### src/rtl/mdu_sequencer_if.sv
// rtl/mdu_sequencer_if.sv - request/result bundle between a CPU pipeline and the mult/div sequencer
// Signals:
//   Req    exception/interrupt request, blocks acceptance in its cycle
//   Start  launch mult/multu/div/divu selected by MDUOp
//   MDUOp  0 none, 1 mult, 2 multu, 3 div, 4 divu, 5 mthi, 6 mtlo, 7 mfhi, 8 mflo
//   D1     rs operand (multiplicand, dividend, mthi/mtlo data)
//   D2     rt operand (multiplier, divisor)
//   Busy   operation in flight
//   Done   one-cycle pulse when new HI/LO become visible
//   HI/LO  architectural HI/LO registers
interface mdu_sequencer_if;
  logic        Req;
  logic        Start;
  logic [3:0]  MDUOp;
  logic [31:0] D1;
  logic [31:0] D2;
  logic        Busy;
  logic        Done;
  logic [31:0] HI;
  logic [31:0] LO;

  modport master (
    output Req, Start, MDUOp, D1, D2,
    input  Busy, Done, HI, LO
  );

  modport slave (
    input  Req, Start, MDUOp, D1, D2,
    output Busy, Done, HI, LO
  );
endinterface

### src/rtl/mdu_sequencer.sv
// rtl/mdu_sequencer.sv - 32-cycle radix-2 multiply/divide unit with architectural HI/LO
// Ports:
//   clk    single clock, rising edge
//   reset  asynchronous active-high reset
//   bus    mdu_sequencer_if.slave: Req/Start/MDUOp/D1/D2 in, Busy/Done/HI/LO out
// Operations work on magnitudes; signs are re-applied in the single FIX cycle.
module mdu_sequencer (
  input logic            clk,
  input logic            reset,
  mdu_sequencer_if.slave bus
);

  typedef enum logic [1:0] {
    IDLE = 2'd0,
    RUN  = 2'd1,
    FIX  = 2'd2
  } state_t;

  state_t      state;
  logic [5:0]  cnt;
  logic        is_div;
  logic        neg_lo;    // product sign for multiply, quotient sign for divide
  logic        neg_hi;    // remainder sign (follows the dividend)
  logic        div_zero;
  logic [31:0] opb;       // multiplicand or divisor magnitude
  logic [63:0] acc;       // mult: {partial, multiplier}; div: {remainder, dividend/quotient}
  logic [31:0] hi_r;
  logic [31:0] lo_r;
  logic        done_r;

  logic        op_valid;
  logic        op_signed;
  logic        accept;
  logic [31:0] mag1;
  logic [31:0] mag2;

  assign op_valid  = (bus.MDUOp >= 4'd1) && (bus.MDUOp <= 4'd4);
  assign op_signed = (bus.MDUOp == 4'd1) || (bus.MDUOp == 4'd3);
  assign accept    = (state == IDLE) && bus.Start && !bus.Req && op_valid;
  // 0x80000000 maps to itself, which is the correct unsigned magnitude.
  assign mag1      = (op_signed && bus.D1[31]) ? -bus.D1 : bus.D1;
  assign mag2      = (op_signed && bus.D2[31]) ? -bus.D2 : bus.D2;

  // Multiply step: conditionally add multiplicand to the upper half, then shift
  // the 65-bit {carry, acc} right by one.
  logic [32:0] mul_sum;
  logic [63:0] mul_next;
  assign mul_sum  = {1'b0, acc[63:32]} + (acc[0] ? {1'b0, opb} : 33'd0);
  assign mul_next = {mul_sum, acc[31:1]};

  // Divide step: shifted remainder is 33 bits wide; when it is >= divisor the
  // true difference is below 2^32, so the low 32 bits of the subtraction suffice.
  logic        div_ge;
  logic [31:0] div_sub;
  logic [63:0] div_next;
  assign div_ge   = acc[63:31] >= {1'b0, opb};
  assign div_sub  = acc[62:31] - opb;
  assign div_next = div_ge ? {div_sub, acc[30:0], 1'b1} : {acc[62:0], 1'b0};

  logic [63:0] prod_fix;
  logic [31:0] quo_fix;
  logic [31:0] rem_fix;
  assign prod_fix = neg_lo ? -acc : acc;
  assign quo_fix  = neg_lo ? -acc[31:0] : acc[31:0];
  assign rem_fix  = neg_hi ? -acc[63:32] : acc[63:32];

  always_ff @(posedge clk or posedge reset) begin
    if (reset) begin
      state    <= IDLE;
      cnt      <= 6'd0;
      is_div   <= 1'b0;
      neg_lo   <= 1'b0;
      neg_hi   <= 1'b0;
      div_zero <= 1'b0;
      opb      <= 32'd0;
      acc      <= 64'd0;
      hi_r     <= 32'd0;
      lo_r     <= 32'd0;
      done_r   <= 1'b0;
    end else begin
      done_r <= 1'b0;
      case (state)
        IDLE: begin
          // Register moves are independent of Start.
          if (!bus.Req) begin
            if (bus.MDUOp == 4'd5) hi_r <= bus.D1;
            if (bus.MDUOp == 4'd6) lo_r <= bus.D1;
          end
          if (accept) begin
            state    <= RUN;
            cnt      <= 6'd0;
            is_div   <= (bus.MDUOp >= 4'd3);
            neg_lo   <= op_signed && (bus.D1[31] ^ bus.D2[31]);
            neg_hi   <= op_signed && bus.D1[31];
            div_zero <= (bus.D2 == 32'd0);
            if (bus.MDUOp >= 4'd3) begin
              opb <= mag2;
              acc <= {32'd0, mag1};
            end else begin
              opb <= mag1;
              acc <= {32'd0, mag2};
            end
          end
        end
        RUN: begin
          acc <= is_div ? div_next : mul_next;
          cnt <= cnt + 6'd1;
          if (cnt == 6'd31) state <= FIX;
        end
        FIX: begin
          state  <= IDLE;
          done_r <= 1'b1;
          if (!is_div) begin
            hi_r <= prod_fix[63:32];
            lo_r <= prod_fix[31:0];
          end else if (!div_zero) begin
            hi_r <= rem_fix;
            lo_r <= quo_fix;
          end
        end
        default: state <= IDLE;
      endcase
    end
  end

  assign bus.Busy = (state != IDLE);
  assign bus.Done = done_r;
  assign bus.HI   = hi_r;
  assign bus.LO   = lo_r;

endmodule

### src/flat_wrapper.sv
// flat-port wrapper written by rule: the top's interface ports become plain ports
module mdu_sequencer_flat 
  (clk, reset, bus_Req, bus_Start, bus_MDUOp, bus_D1, bus_D2, bus_Busy, bus_Done, bus_HI, bus_LO);
  mdu_sequencer_if bus_i ();
  input logic clk;
  input logic reset;
  input wire logic [$bits(bus_i.Req)-1:0] bus_Req;
  input wire logic [$bits(bus_i.Start)-1:0] bus_Start;
  input wire logic [$bits(bus_i.MDUOp)-1:0] bus_MDUOp;
  input wire logic [$bits(bus_i.D1)-1:0] bus_D1;
  input wire logic [$bits(bus_i.D2)-1:0] bus_D2;
  output wire logic [$bits(bus_i.Busy)-1:0] bus_Busy;
  output wire logic [$bits(bus_i.Done)-1:0] bus_Done;
  output wire logic [$bits(bus_i.HI)-1:0] bus_HI;
  output wire logic [$bits(bus_i.LO)-1:0] bus_LO;
  assign bus_i.Req = bus_Req;
  assign bus_i.Start = bus_Start;
  assign bus_i.MDUOp = bus_MDUOp;
  assign bus_i.D1 = bus_D1;
  assign bus_i.D2 = bus_D2;
  assign bus_Busy = bus_i.Busy;
  assign bus_Done = bus_i.Done;
  assign bus_HI = bus_i.HI;
  assign bus_LO = bus_i.LO;
  mdu_sequencer u_core (.clk(clk), .reset(reset), .bus(bus_i));
endmodule
### config.mk
export PLATFORM = ihp-sg13g2
export DESIGN_NAME = mdu_sequencer_flat
export DESIGN_NICKNAME = d
export VERILOG_FILES = /design/src/rtl/mdu_sequencer_if.sv /design/src/rtl/mdu_sequencer.sv /design/src/flat_wrapper.sv
export SDC_FILE = /design/constraint.sdc
export NUM_CORES = 1
export LEC_CHECK = 0
export BUFFER_PORTS_ARGS = -buffer_cell sg13g2_buf_2
export CAP_MARGIN = 20
export CORE_MARGIN = 35
export CORE_UTILIZATION = 62
export DETAILED_ROUTE_END_ITERATION = 7
export GPL_TIMING_DRIVEN = 1
export PLACE_DENSITY = 0.91
export SLEW_MARGIN = 20
export SYNTH_ARGS = -nofsm -noshare
export SYNTH_HDL_FRONTEND = slang
export SYNTH_SLANG_ARGS = --single-unit
### constraint.sdc
create_clock -name clk -period 4.9 [get_ports clk]
set_input_delay 0.49 -clock clk [delete_from_list [all_inputs] [get_ports clk]]
set_output_delay 0.49 -clock clk [all_outputs]
set_load 0.05 [all_outputs]
-- After elaboration in Yosys (flattened, before gate mapping)
Index checks and enable logic that the tools add are counted.
- $add $sub $neg: 8
- bitwise gates (word level): 1
- $lt $le $gt $ge: 4
- reductions and logical operators: 19
- mux-type cells: 28
- equal/unequal tests: 13
- operators by type and width (cell ; number):
    32-bit 2-to-1 mux ; 15
    64-bit 2-to-1 mux ; 4
    32-bit negation ; 4
    32-bit one-hot mux with 2 select lines ; 2
    64-bit one-hot mux with 2 select lines ; 1
    64-bit negation ; 1
    32-bit by 33-bit adder with 33-bit output ; 1
    33-bit by 32-bit >= comparator with 1-bit output ; 1
    32-bit zero test ; 1
    32-bit subtractor ; 1
    6-bit one-hot mux with 2 select lines ; 1
    4-bit by 3-bit equality test with 1-bit output (second input constant) ; 2
    4-bit AND reduction ; 2
    1-bit logical AND ; 7
    6-bit by 1-bit adder with 6-bit output (second input constant) ; 1
    6-bit by 5-bit equality test with 1-bit output (second input constant) ; 1
    6-bit 2-to-1 mux ; 1
    2-bit != test (second input constant) ; 3
    2-bit AND reduction ; 3
    2-bit nonzero test ; 3
    4-bit by 1-bit equality test with 1-bit output (second input constant) ; 1
    4-bit by 2-bit equality test with 1-bit output (second input constant) ; 1
    4-bit by 1-bit >= comparator with 1-bit output (second input constant) ; 1
    4-bit by 2-bit >= comparator with 1-bit output (second input constant) ; 1
    other kinds (12) ; 14
- flip-flop bits (word level): 173
- output and inout port bits: 66
- bits of input ports: 72

-- Longest topological paths before layout
Gate-level depths: netlist (run 1).
- depth in word-level cells: 7
- gate-level depth with buffers: 22

-- Worst setup path before layout (run 1)
No wires, ideal clock.
- path kind: input port to flip-flop
- start: input bus_D1[0]
- end: register u_core.acc[29]
- stages on the path: 21
- data arrival time: 2784 ps
- library setup time: 129 ps
- setup slack: 1987 ps
- required time: 4771 ps
- path through: buf_2 -> or4_1 -> buf_1 -> nor4_2 -> nand3b_1 -> buf_2 -> or4_1 -> buf_1 -> or3_1 -> buf_1 -> nor3_1 -> nand2b_1 -> nor3_1 -> nand2b_1 -> nor2_2 -> and3_1 -> a21oi_1 -> xnor2_1 -> mux2_1 -> o21ai_1 -> a21oi_1
- word-level cells in the longest chain between the ends: 5
- ends and longest elaborated chain (what ; line ; source):
    from (decl) ; flat_wrapper.sv:10 ; input wire logic [$bits(bus_i.D1)-1:0] bus_D1;
    32-bit negation ; mdu_sequencer.sv:41 ; assign mag1 = (op_signed && bus.D1[31]) ? -bus.D1 : bus.D1;
    32-bit 2-to-1 mux ; mdu_sequencer.sv:41 ;
    32-bit 2-to-1 mux ; mdu_sequencer.sv:96 ; if (bus.MDUOp >= 4'd3) begin
    64-bit 2-to-1 mux ; mdu_sequencer.sv:89 ; if (accept) begin
    64-bit one-hot mux with 2 select lines ; mdu_sequencer.sv:82 ; case (state)
    to (signal assigned) ; mdu_sequencer.sv:98 ; acc <= {32'd0, mag1};
    to (signal assigned) ; mdu_sequencer.sv:101 ; acc <= {32'd0, mag2};
    to (signal assigned) ; mdu_sequencer.sv:106 ; acc <= is_div ? div_next : mul_next;
    to (decl) ; mdu_sequencer.sv:26 ; logic [63:0] acc;
Every way passes these cells. The select of a mux whose other input is x is not followed.
A chain may end at the register's enable or synchronous reset.

-- Worst setup path after layout (run 1)
- start: register u_core.acc[33]
- end: register u_core.acc[41]
- word-level cells in the longest chain between the ends: 4
- elaborated cells on any way between the ends: 6
- ends and longest elaborated chain (what ; line ; source):
    32-bit subtractor or 33-bit by 32-bit >= comparator with 1-bit output (tied branches) ; mdu_sequencer.sv:57, mdu_sequencer.sv:56 ;
    64-bit 2-to-1 mux ; mdu_sequencer.sv:58 ; assign div_next = div_ge ? {div_sub, acc[30:0], 1'b1} : {acc[62:0], 1'b0};
    64-bit 2-to-1 mux * ; mdu_sequencer.sv:106 ;
    64-bit one-hot mux with 2 select lines * ; mdu_sequencer.sv:82 ;
Every way passes the cells marked *; elsewhere a longest branch is shown, timed or not.

==> qor.yml, run 1 <==
place:
  hpwl_mm: 57.7
  port_buffers: 137
  numPlacedInstances: 2271
  dp_slack_ns: 1.47
  gp_congestion: 0.555
  dpl-instance-area_sq_um: 29100
detailed_routing:
  drtIter0Drc: 1965
  dr_wl_metal4_mm: 9.45
  metal3_wirelength_mm: 31.2
  antenna_left: 0
  drt_pass1_iterations: 5
  metal2_length_mm: 32.7
  wirelength_mm: 73.6
  wire_per_inst_microns: 31.6
  drc: 0
  vias: 17000
  routed_via_density: 7.30
synth:
  synthDistinctLibCells: 35
  synth_area_sq_um: 28500
  yosys.area_share.simple_pct: 23.2
  synth.net_count: 2274
  syn_inst: 2202
  synthMuxAreaShare_pct: 5.99
  ys_seq_elements: 173
  synth_comb_area_leader: "simple AND/OR/NAND/NOR gates"
  synthXorXnorAreaFrac_pct: 12.3
  ys_seq_area_share_pct: 29.8
  avgSynthCellArea_sq_um: 12.9
  yosysWarnings: 1
  synth_compound_area_share_pct: 19.9
clock_network:
  ctsHoldBuffers: 0
  cts_max_path_buffers: 3
  cts_resized: 0
  postCtsSetupBuffers: 0
  cts_tree: "done"
  cts.sinks: 173
  htreeDepth: 5
  clk_latency_ns: 0.38
  ctsRootBufferMaster: "buf_8"
  clk_pin_slew_worst_paths_ns: 0.03
  cts_buffers: 49
final_layout:
  nNetsFinal: 2394
  n_antenna_cell: 0
  fin_cells: 2333
  final_area_sq_um: 30600
  utilization_pct: 68.9
  area_growth_pct: 7.65
  drive_gt1_share_pct: 9.00
worst_setup_path:
  timing.rr.start: "u_core.acc[33]$_DFFE_PP0P_"
  crit_path_top_delay_cell: "a21oi_1"
  cp-end-kind: "flop"
  timing.setup.critical_path_class: "flop to flop"
  r2r_end: "u_core.acc[41]$_DFFE_PP0P_"
  worst_ep_required_time_ns: 5.14
  cpPeakStageDelay_ns: 0.39
  start_kind: "flop"
  critical_path_arrival_ns: 3.82
  path_buf_inv: 3
  worstPathMaxFanout: 8
  cp_top_family: "compound AO/OA/AOI/OAI gates"
  path_common_cell: "o21ai_1"
  path_cells: "inv_1 -> a221oi_1 -> o21ai_1 -> and3_1 -> or4_1 -> a21oi_1 -> nor4_1 -> nor4_2 -> a221oi_1 -> nor3_2 -> o21ai_1 -> a21oi_1 -> buf_2 -> buf_1 -> nand3b_1 -> xor2_1 -> o21ai_1"
  rrSetupSlack_ns: 1.32
  ff2ff_path_depth: 17
timing:
  report.final.setup_viol: 0
  hold_viol: 0
  tightestPinTransition_ns: 0.644
  finalSetupTns_ns: 0
  layout_min_cycle_time_ns: 3.58
  slew_headroom_pct: 74.3
  fin_crit_sh_pct: 73.1
  fanout_violations: 1
  maxSlewViolCount: 0
  rsz0062_at_grt: "false"
  fmax_mhz: 279
  clock_skew_ns: 0.00914
  timing.hold.ws_ns: 0.285
  layout_setup_ws_ns: 1.32
global_routing:
  grt_pass1_vias: 15800
  grtUsageTotal_pct: 11.5
  grt_max_degree: 17
  antenna_found_initial: 0
  grt_pass1_wl_mm: 111
  grt-ovfl-total: 0
pwr:
  finalPower_mw: 5.78
  vdd.ir_drop.worst_mv: 4.50
  p_leak_nw: 1090
  powerDensity_nw_per_um2: 189
floorplan:
  row_count: 55
  initial_core_util_pct: 64.0
  tap_cells: 0
  io_pins: 138
  die_x_microns: 284
  die_area_sq_um: 80800
  fp.dieH_microns: 284
  coreArea_sq_um: 44500
worst_hold_path:
  hold_end: "u_core.bus.LO[29]$_DFFE_PP0P_"
  hold_start: "u_core.bus.LO[29]$_DFFE_PP0P_"
  hold_path_depth: 2
  hold_path.class: "flop to flop"
flow_run:
  drv_cap: 0
run_status:
  failed_checks: "max-fanout violations"
  outcome: "finished, violations left"
## worst register-to-register path, stage delays in order (launching register included)
cell	delay [ns]
dfrbpq_1	0.26
inv_1	0.15
a221oi_1	0.32
o21ai_1	0.20
and3_1	0.13
or4_1	0.16
a21oi_1	0.16
nor4_1	0.13
nor4_2	0.27
a221oi_1	0.17
nor3_2	0.21
o21ai_1	0.11
a21oi_1	0.39
buf_2	0.25
buf_1	0.20
nand3b_1	0.14
xor2_1	0.12
o21ai_1	0.09
## synthesized netlist by cell type, drive strengths merged
master | n | area share (%)
nand4 | 11 | 0.42
nor2 | 203 | 5.2
xnor2 | 155 | 7.9
mux2 | 94 | 6.0
and3 | 8 | 0.36
o21ai | 246 | 7.8
nand3b | 15 | 0.67
or2 | 28 | 0.89
or3 | 12 | 0.54
xor2 | 87 | 4.4
inv | 72 | 1.4
nand2b | 46 | 1.5
nand3 | 35 | 1.1
and4 | 1 | 0.051
a21oi | 201 | 6.5
nor4 | 22 | 1.1
and2 | 40 | 1.3
or4 | 12 | 0.61
buf | 271 | 7.4
nor3 | 60 | 2.1
nand2 | 247 | 6.3
a21o | 25 | 1.1
nor2b | 35 | 1.1
a22oi | 65 | 2.5
a221oi | 38 | 1.9
dfrbpq | 173 | 30
## worst max-delay path by stage
stage,startpoint,to,slack (ns),cells after the start
3_5_place_dp,bus_D2[0],u_core.acc[30]$_DFFE_PP0P_,1.47,17
6_report,u_core.acc[33]$_DFFE_PP0P_,u_core.acc[41]$_DFFE_PP0P_,1.32,17
4_1_cts,u_core.acc[33]$_DFFE_PP0P_,u_core.acc[41]$_DFFE_PP0P_,1.45,17
3_3_place_gp,u_core.acc[0]$_DFFE_PP0P_,u_core.acc[63]$_DFFE_PP0P_,1.60,18
5_1_grt,u_core.acc[38]$_DFFE_PP0P_,u_core.acc[47]$_DFFE_PP0P_,1.11,19
2_1_floorplan,reset,u_core.acc[0]$_DFFE_PP0P_,1.26,1
## sequential cells by signal, indices dropped and copies added, names as in the netlist
| name | cells |
|---|---|
| u_core.neg_hi | 1 |
| u_core.opb | 32 |
| u_core.div_zero | 1 |
| u_core.is_div | 1 |
| u_core.bus.HI | 32 |
| u_core.state | 2 |
| u_core.cnt | 6 |
| u_core.bus.Done | 1 |
| u_core.neg_lo | 1 |
| u_core.acc | 64 |
| u_core.bus.LO | 32 |
## cell type report
cell class              instances  area, sq um
flip-flops and latches        173         8480
repair buffers                340         2720
inverters                      72          392
clock inverters                13         70.8
clock buffers                  49         1500
fillers                      1989        13900
multi-input cells            1686        17500
## cell families (layout without fill, tap and decap cells)
kind of cell | count (synthesis) | in the layout
muxes | 94 | 94
AOI/OAI and AO/OA | 575 | 575
buffers and inverters | 343 | 474
xor gates and xnor gates | 242 | 242
DFF | 173 | 173
and+or+nand+nor | 775 | 775
## metal layers
layer / up-vias / GRT usage (%) / part of all wire (%)
Metal2: 7816 / 28.0 / 44
Metal3: 1397 / 17.4 / 42
Metal5: - / 0.0381 / 0.31
Metal4: 32 / 1.82 / 13
Metal1: 7793 / - / -
## report_power, final
| part | total, mW | switching (mW) | internal (mW) |
|---|---|---|---|
| Sequential | 2.51 | 0.258 | 2.25 |
| Combinational | 1.78 | 1.09 | 0.689 |
| Clock | 1.49 | 0.508 | 0.977 |
## layout by cell type (no fill, tap or decap), types with 65 or more instances in the layout
master | synthesis | final
nor2_1 | 200 | 200
mux2_1 | 94 | 94
inv_1 | 72 | 85
xnor2_1 | 155 | 155
a22oi_1 | 65 | 65
xor2_1 | 87 | 87
buf_1 | 228 | 202
dfrbpq_1 | 173 | 173
buf_2 | 32 | 138
nand2_1 | 246 | 246
o21ai_1 | 246 | 246
a21oi_1 | 196 | 196
(Power assumes the default switching activity.)
==> run 2, diff against run 1 <==
--- a/config.mk
+++ b/config.mk
@@ -8,10 +8,10 @@
 export BUFFER_PORTS_ARGS = -buffer_cell sg13g2_buf_2
 export CAP_MARGIN = 20
 export CORE_MARGIN = 35
-export CORE_UTILIZATION = 62
+export CORE_UTILIZATION = 56
 export DETAILED_ROUTE_END_ITERATION = 7
 export GPL_TIMING_DRIVEN = 1
-export PLACE_DENSITY = 0.91
+export PLACE_DENSITY = 0.87
 export SLEW_MARGIN = 20
 export SYNTH_ARGS = -nofsm -noshare
 export SYNTH_HDL_FRONTEND = slang
==> constraint.sdc (replaced) <==
create_clock -name clk -period 3 [get_ports clk]
set_input_delay 0.3 -clock clk [delete_from_list [all_inputs] [get_ports clk]]
set_output_delay 0.3 -clock clk [all_outputs]
set_load 0.05 [all_outputs]
==> qor.yml, run 2 (same netlist as run 1, synthesis figures left out) <==
clock_network:
  ctsHoldBuffers: 0  # unchanged
  ctsRootBufferMaster: "buf_8"
  clk_latency_ns: 0.38  # about the same
  cts_tree: "done"
  htreeDepth: 5  # unchanged
  cts_max_path_buffers: 3  # unchanged
  cts_buffers: 49  # unchanged
  clk_pin_slew_worst_paths_ns: 0.03  # about the same
  cts.sinks: 173  # unchanged
worst_setup_path:
  timing.setup.critical_path_class: "flop to flop"
  critical_path_arrival_ns: 3.35  # -0.47 ns
  ff2ff_path_depth: 21  # +4
  setup.worst_path.end: "u_core.acc[63]$_DFFE_PP0P_"
  worstPathMaxFanout: 8  # unchanged
  timing.rr.start: "u_core.acc[0]$_DFFE_PP0P_"
  r2r_end: "u_core.acc[63]$_DFFE_PP0P_"
  cp-end-kind: "flop"
  worst_ep_required_time_ns: 3.25  # -1.89 ns
  start_kind: "flop"
  critPathLaunch: "u_core.acc[0]$_DFFE_PP0P_"
  rrSetupSlack_ns: -0.09  # -1.41 ns
detailed_routing:
  metal3_wirelength_mm: 31.7  # +1.7%
  drc: 0  # unchanged
  wirelength_mm: 77.2  # +4.9%
  wire_per_inst_microns: 31.9  # +1.3%
  dr_wl_metal4_mm: 9.86  # +4.3%
  routed_via_density: 7.21  # -1.2%
  drtIter0Drc: 1717  # -13%
  metal2_length_mm: 35.5  # +8.4%
  drt_pass1_iterations: 6  # +1
  antenna_left: 0  # unchanged
  vias: 17400  # +2.3%
timing:
  layout_min_cycle_time_ns: 3.09  # -0.491 ns
  fanout_violations: 1  # unchanged
  layout_setup_ws_ns: -0.0930  # -1.41 ns
  tightestPinTransition_ns: 0.625  # -0.0191 ns
  timing.hold.ws_ns: 0.156  # -0.128 ns
  finalSetupTns_ns: -0.193  # -0.193 ns
  slew_headroom_pct: 75.1  # +0.76 points
  clock_skew_ns: 0.00953  # +0.000390 ns
  maxSlewViolCount: 0  # unchanged
  report.final.setup_viol: 4  # +4
  fmax_mhz: 323  # +16%
  hold_viol: 0  # unchanged
  fin_crit_sh_pct: 103  # +30 points
floorplan:
  die_area_sq_um: 87300  # +8.0%
  coreArea_sq_um: 49400  # +11%
  fp.dieH_microns: 295  # +3.9%
  io_pins: 138  # unchanged
  die_x_microns: 295  # +3.9%
  initial_core_util_pct: 57.7  # -6.3 points
  tap_cells: 0  # unchanged
  row_count: 58  # +5.5%
pwr:
  comb_power_share_pct: 32.4  # +1.5 points
  power.switching_mw: 3.14  # +69%
  p_leak_nw: 1320  # +22%
  finalPower_mw: 9.68  # +68%
  internal-power_mw: 6.54  # +67%
  powerDensity_nw_per_um2: 307  # +63%
  p_sw_share_pct: 32.4  # +0.24 points
  vdd.ir_drop.worst_mv: 7.08  # +57%
  pwr-share-seq_pct: 42.5  # -0.9 points
  clkPwrFrac_pct: 25.1  # -0.6 points
final_layout:
  mostFrequentLayoutCell: "buf_1"
  n_antenna_cell: 0  # unchanged
  fin_cells: 2417  # +3.6%
  largest_reg_flops: 64  # unchanged
  final_area_sq_um: 31500  # +2.9%
  regMostFlops: "u_core.acc"
  drive_gt1_share_pct: 11.1  # +2.1 points
  nNetsFinal: 2478  # +3.5%
  area_growth_pct: 10.8
  layout_common_cells: "buf_1 (259), o21ai_1 (246), nand2_1 (245)"
global_routing:
  grt_pass1_wl_mm: 114  # +2.7%
  grt_max_degree: 17  # unchanged
  grt-ovfl-total: 0  # unchanged
  antenna_found_initial: 0  # unchanged
  grtUsageTotal_pct: 10.9  # -0.65 points
  grt_pass1_vias: 15700  # -0.42%
place:
  dpl-instance-area_sq_um: 29400  # +1.2%
  numPlacedInstances: 2316  # +2.0%
  hpwl_mm: 60.5  # +4.7%
  gp_congestion: 0.545  # -1.8%
  port_buffers: 137  # unchanged
run_status:
  failed_checks: "max-fanout violations, negative setup slack"
  outcome: "finished, violations left"
worst_hold_path:
  hold_path.class: "input port to flop"
flow_run:
  drv_cap: 0  # unchanged
[run 2: power by group through the flow]
stage / clock, mW / combinational, mW / sequential, mW
5_1_grt: 2.53 / 3.36 / 4.15
2_1_floorplan: 0 / 2.51 / 3.78
3_5_place_dp: 0 / 2.86 / 4.10
4_1_cts: 2.42 / 2.93 / 4.08
6_report: 2.43 / 3.14 / 4.11
3_3_place_gp: 0 / 2.76 / 4.08
[run 2: routing by layer]
metal   global-route usage (%)  vias up  part of all wire (%)
Metal5                       0        -                  0.21
Metal4                    1.70       26                    13
Metal3                    15.9     1385                    41
Metal2                    27.1     8065                    46
Metal1                       -     7962                     -
[run 2: cell type report]
| cell class | instances | area (sq um) |
|---|---|---|
| clock buffers | 49 | 1500 |
| clock inverters | 13 | 70.8 |
| fillers | 2412 | 17800 |
| inverters | 72 | 396 |
| multi-input cells | 1686 | 17600 |
| flip-flops and latches | 173 | 8490 |
| repair buffers | 424 | 3440 |
[run 2: worst max-delay path, cell delays in order, from the launching register on]
cell and delay, ns:
dfrbpq_2 0.21, buf_8 0.09, buf_1 0.09, nand2_1 0.07, xnor2_1 0.11, and4_1 0.13, o21ai_1 0.14, nand4_1 0.17
buf_2 0.13, a21oi_2 0.13, o21ai_1 0.13, a21o_1 0.17, a221oi_1 0.12, buf_2 0.14, buf_1 0.10, nor3_1 0.05
or4_1 0.22, a221oi_1 0.26, nor3_2 0.11, o21ai_1 0.13, nor4_1 0.07, or4_1 0.21
[run 2: stage by stage]
stage                     setup slack, ns  util [%]
after floorplan                     0.172         -
after global placement             0.0554      59.6
after detailed placement          -0.0764      59.6
after CTS                         -0.0457      62.9
after global routing               -0.251      63.9
final                             -0.0930      63.9
[run 2: worst min-delay path by stage]
stage | from | endpoint | slack, ns | depth (start not counted)
floorplan | u_core.div_zero$_DFFE_PP0P_ | u_core.div_zero$_DFFE_PP0P_ | 0.26 | 2
global placement | u_core.bus.LO[29]$_DFFE_PP0P_ | u_core.bus.LO[29]$_DFFE_PP0P_ | 0.27 | 2
detailed placement | u_core.bus.LO[29]$_DFFE_PP0P_ | u_core.bus.LO[29]$_DFFE_PP0P_ | 0.28 | 2
CTS | bus_D1[29] | u_core.bus.LO[29]$_DFFE_PP0P_ | 0.13 | 3
global route | bus_D1[29] | u_core.bus.LO[29]$_DFFE_PP0P_ | 0.13 | 3
finish | bus_D1[29] | u_core.bus.LO[29]$_DFFE_PP0P_ | 0.16 | 3
[run 2: repair_timing]
| item | in CTS | in global routing |
|---|---|---|
| gates resized for setup | 4 | 40 |
| endpoints found under the hold margin | 0 | 0 |
| gates cloned | 0 | 0 |
| setup endpoints to repair | 23 | 31 |
| setup buffers | 5 | 34 |
| pin swaps | 5 | 33 |
==> run 3, diff against run 2 <==
--- a/config.mk
+++ b/config.mk
@@ -7,11 +7,12 @@
 export LEC_CHECK = 0
 export BUFFER_PORTS_ARGS = -buffer_cell sg13g2_buf_2
 export CAP_MARGIN = 20
+export CORE_ASPECT_RATIO = 1.1
 export CORE_MARGIN = 35
-export CORE_UTILIZATION = 56
+export CORE_UTILIZATION = 62
 export DETAILED_ROUTE_END_ITERATION = 7
 export GPL_TIMING_DRIVEN = 1
-export PLACE_DENSITY = 0.87
+export PLACE_DENSITY = 0.91
 export SLEW_MARGIN = 20
 export SYNTH_ARGS = -nofsm -noshare
 export SYNTH_HDL_FRONTEND = slang
==> constraint.sdc (replaced) <==
create_clock -name clk -period 3.06 [get_ports clk]
set_input_delay 0.306 -clock clk [delete_from_list [all_inputs] [get_ports clk]]
set_output_delay 0.306 -clock clk [all_outputs]
set_load 0.05 [all_outputs]
==> qor.yml, run 3 (same netlist as run 1, synthesis figures left out) <==
worst_setup_path:
  crit_path_top_delay_cell: "a221oi_1"
  worst_ep_required_time_ns: 3.31  # +0.06 ns
  path_buf_inv: 3  # -2
  cpPeakStageDelay_ns: 0.28  # +0.02 ns
  path_common_cell: "o21ai_1"
  worstPathMaxFanout: 7  # -1
  start_kind: "flop"
  cp-end-kind: "flop"
  cp_top_family: "compound AO/OA/AOI/OAI gates"
  timing.setup.critical_path_class: "flop to flop"
  critical_path_arrival_ns: 3.24  # -0.11 ns
  path_cells: "buf_1 -> a21oi_1 -> or2_1 -> nor4_1 -> o21ai_1 -> nand4_1 -> buf_2 -> a21oi_2 -> o21ai_1 -> a21o_1 -> a221oi_1 -> or3_1 -> a221oi_1 -> buf_1 -> a21oi_1 -> nor3_2 -> nor3_1 -> nand3b_1 -> o21ai_1"
clock_network:
  clk_latency_ns: 0.38  # about the same
  clk_pin_slew_worst_paths_ns: 0.03  # about the same
  cts_tree: "done"
  ctsRootBufferMaster: "buf_8"
  cts.sinks: 173  # unchanged
  cts_buffers: 49  # unchanged
  cts_max_path_buffers: 3  # unchanged
  htreeDepth: 5  # unchanged
final_layout:
  layout_common_cells: "nand2_1 (246), o21ai_1 (246), buf_1 (239)"
  largest_reg_flops: 64  # unchanged
  final_area_sq_um: 31200  # -1.0%
  regMostFlops: "u_core.acc"
  fillers: 1931  # -20%
  nNetsFinal: 2453  # -1.0%
  area_growth_pct: 9.69
  drive_gt1_share_pct: 10.1  # -0.97 points
  n_antenna_cell: 0  # unchanged
  utilization_pct: 69.8  # +5.9 points
pwr:
  p_sw_share_pct: 32.8  # +0.36 points
  pwr-share-seq_pct: 42.3  # -0.2 points
  p_leak_nw: 1080  # -18%
  power.switching_mw: 3.11  # -0.80%
  comb_power_share_pct: 32.5  # about the same
  internal-power_mw: 6.38  # -2.4%
  powerDensity_nw_per_um2: 304  # -0.91%
  clkPwrFrac_pct: 25.2  # about the same
  vdd.ir_drop.worst_mv: 7.12  # +0.60%
timing:
  hold_viol: 0  # unchanged
  finalSetupTns_ns: 0  # +0.193 ns
  fmax_mhz: 335  # +3.6%
  report.final.setup_viol: 0  # -4
  fanout_violations: 1  # unchanged
  tightestPinTransition_ns: 0.773  # +0.148 ns
  timing.hold.ws_ns: 0.187  # +0.0307 ns
  layout_min_cycle_time_ns: 2.98  # -0.108 ns
  slew_headroom_pct: 69.2  # -5.9 points
  clock_skew_ns: 0.0132  # +0.00367 ns
  fin_crit_sh_pct: 97.5  # -5.6 points
  maxSlewViolCount: 0  # unchanged
detailed_routing:
  metal2_length_mm: 35.1  # -0.95%
  drtIter0Drc: 2096  # +22%
  antenna_left: 0  # unchanged
  drc: 0  # unchanged
  vias: 17900  # +2.7%
  wire_per_inst_microns: 33.0  # +3.2%
  routed_via_density: 7.49  # +3.8%
  wirelength_mm: 78.9  # +2.1%
  drt_pass1_iterations: 5  # -1
  dr_wl_metal4_mm: 12.6  # +28%
  metal3_wirelength_mm: 30.9  # -2.6%
global_routing:
  grt_max_degree: 17  # unchanged
  antenna_found_initial: 0  # unchanged
  grt_pass1_wl_mm: 116  # +2.0%
  grt_pass1_vias: 15900  # +1.3%
  grt-ovfl-total: 0  # unchanged
  grtUsageTotal_pct: 12.2  # +1.3 points
run_status:
  failed_checks: "max-fanout violations"
  outcome: "finished, violations left"
place:
  hpwl_mm: 59.6  # -1.4%
  port_buffers: 137  # unchanged
  gp_congestion: 0.532  # -2.5%
  dpl-instance-area_sq_um: 29400  # about the same
worst_hold_path:
  hold_path.class: "input port to flop"
floorplan:
  coreArea_sq_um: 44700  # -9.4%
  die_x_microns: 274  # -7.2%
  io_pins: 138  # unchanged
  initial_core_util_pct: 63.7  # +6.0 points
  tap_cells: 0  # unchanged
  die_area_sq_um: 80900  # -7.4%
  row_count: 58  # unchanged
  fp.dieH_microns: 295  # -0.25%
flow_run:
  drv_cap: 0  # unchanged
[run 3: changes by cell type in the layout (fill, tap and decap cells not counted), sizes merged]
| cell | before | now |
|---|---|---|
| buf | 473 | 448 |
[run 3: cell type report]
cell class                      instances  area (sq um)  share of cell area, %
Timing Repair Buffer                  399          3230                   10.4
Inverter                               72           396                   1.27
Sequential cell                       173          8480                   27.1
Clock inverter                         13          70.8                  0.227
Multi-Input combinational cell       1686         17500                   56.2
Clock buffer                           49          1500                   4.82
[run 3: stage by stage]
stage / std cells / setup WS [ns] / power [mW]
detailed placement: 2307 / 0.000220 / 6.84
global placement: 2307 / 0.150 / 6.71
finish: 2392 / 0.0751 / 9.50
CTS: 2369 / 0.00345 / 9.27
global route: 2392 / -0.0252 / 9.81
floorplan: 2202 / 0.232 / 6.16
[run 3: repair_timing]
action                                  CTS  global route
gates resized for setup                   0            16
setup buffers                             0            23
hold buffers                              0             0
endpoints found under the setup margin    0            33
[run 3: path summary, 6_finish.rpt]
check	from	end	slack (ns)	cells past startpoint
max in group asynchronous	reset	u_core.bus.HI[5]$_DFFE_PP0P_	1.81	6
min in group asynchronous	reset	u_core.acc[26]$_DFFE_PP0P_	0.22	2
hold / removal	bus_D1[29]	u_core.bus.LO[29]$_DFFE_PP0P_	0.19	3
setup / recovery	u_core.opb[7]$_DFFE_PP0P_	u_core.acc[62]$_DFFE_PP0P_	0.08	19
hold reg to reg	u_core.bus.LO[28]$_DFFE_PP0P_	u_core.bus.LO[28]$_DFFE_PP0P_	0.29	2
setup reg to reg	u_core.opb[7]$_DFFE_PP0P_	u_core.acc[62]$_DFFE_PP0P_	0.08	19
[run 3: metal layers]
layer | up-vias | GRT usage, % | share of wire [%]
Metal5 | - | 0 | 0.34
Metal3 | 1768 | 16.6 | 39
Metal4 | 50 | 2.29 | 16
Metal1 | 7906 | - | -
Metal2 | 8186 | 31.7 | 45
[run 3: power groups by stage]
| stage | registers, mW | clock network [mW] | logic (mW) |
|---|---|---|---|
| final | 4.02 | 2.39 | 3.08 |
| after global routing | 4.05 | 2.47 | 3.29 |
| after CTS | 3.99 | 2.37 | 2.90 |
| after detailed placement | 4.01 | 0 | 2.83 |
| after global placement | 3.99 | 0 | 2.72 |
| after floorplan | 3.70 | 0 | 2.46 |
[run 3: worst register-to-register path, stage delays in order (launching register included)]
cell and delay [ns]:
dfrbpq_1 0.26, buf_1 0.16, a21oi_1 0.17, or2_1 0.16, nor4_1 0.19, o21ai_1 0.09, nand4_1 0.05, buf_2 0.09
a21oi_2 0.08, o21ai_1 0.14, a21o_1 0.19, a221oi_1 0.14, or3_1 0.20, a221oi_1 0.28, buf_1 0.13, a21oi_1 0.05
nor3_2 0.18, nor3_1 0.09, nand3b_1 0.12, o21ai_1 0.10
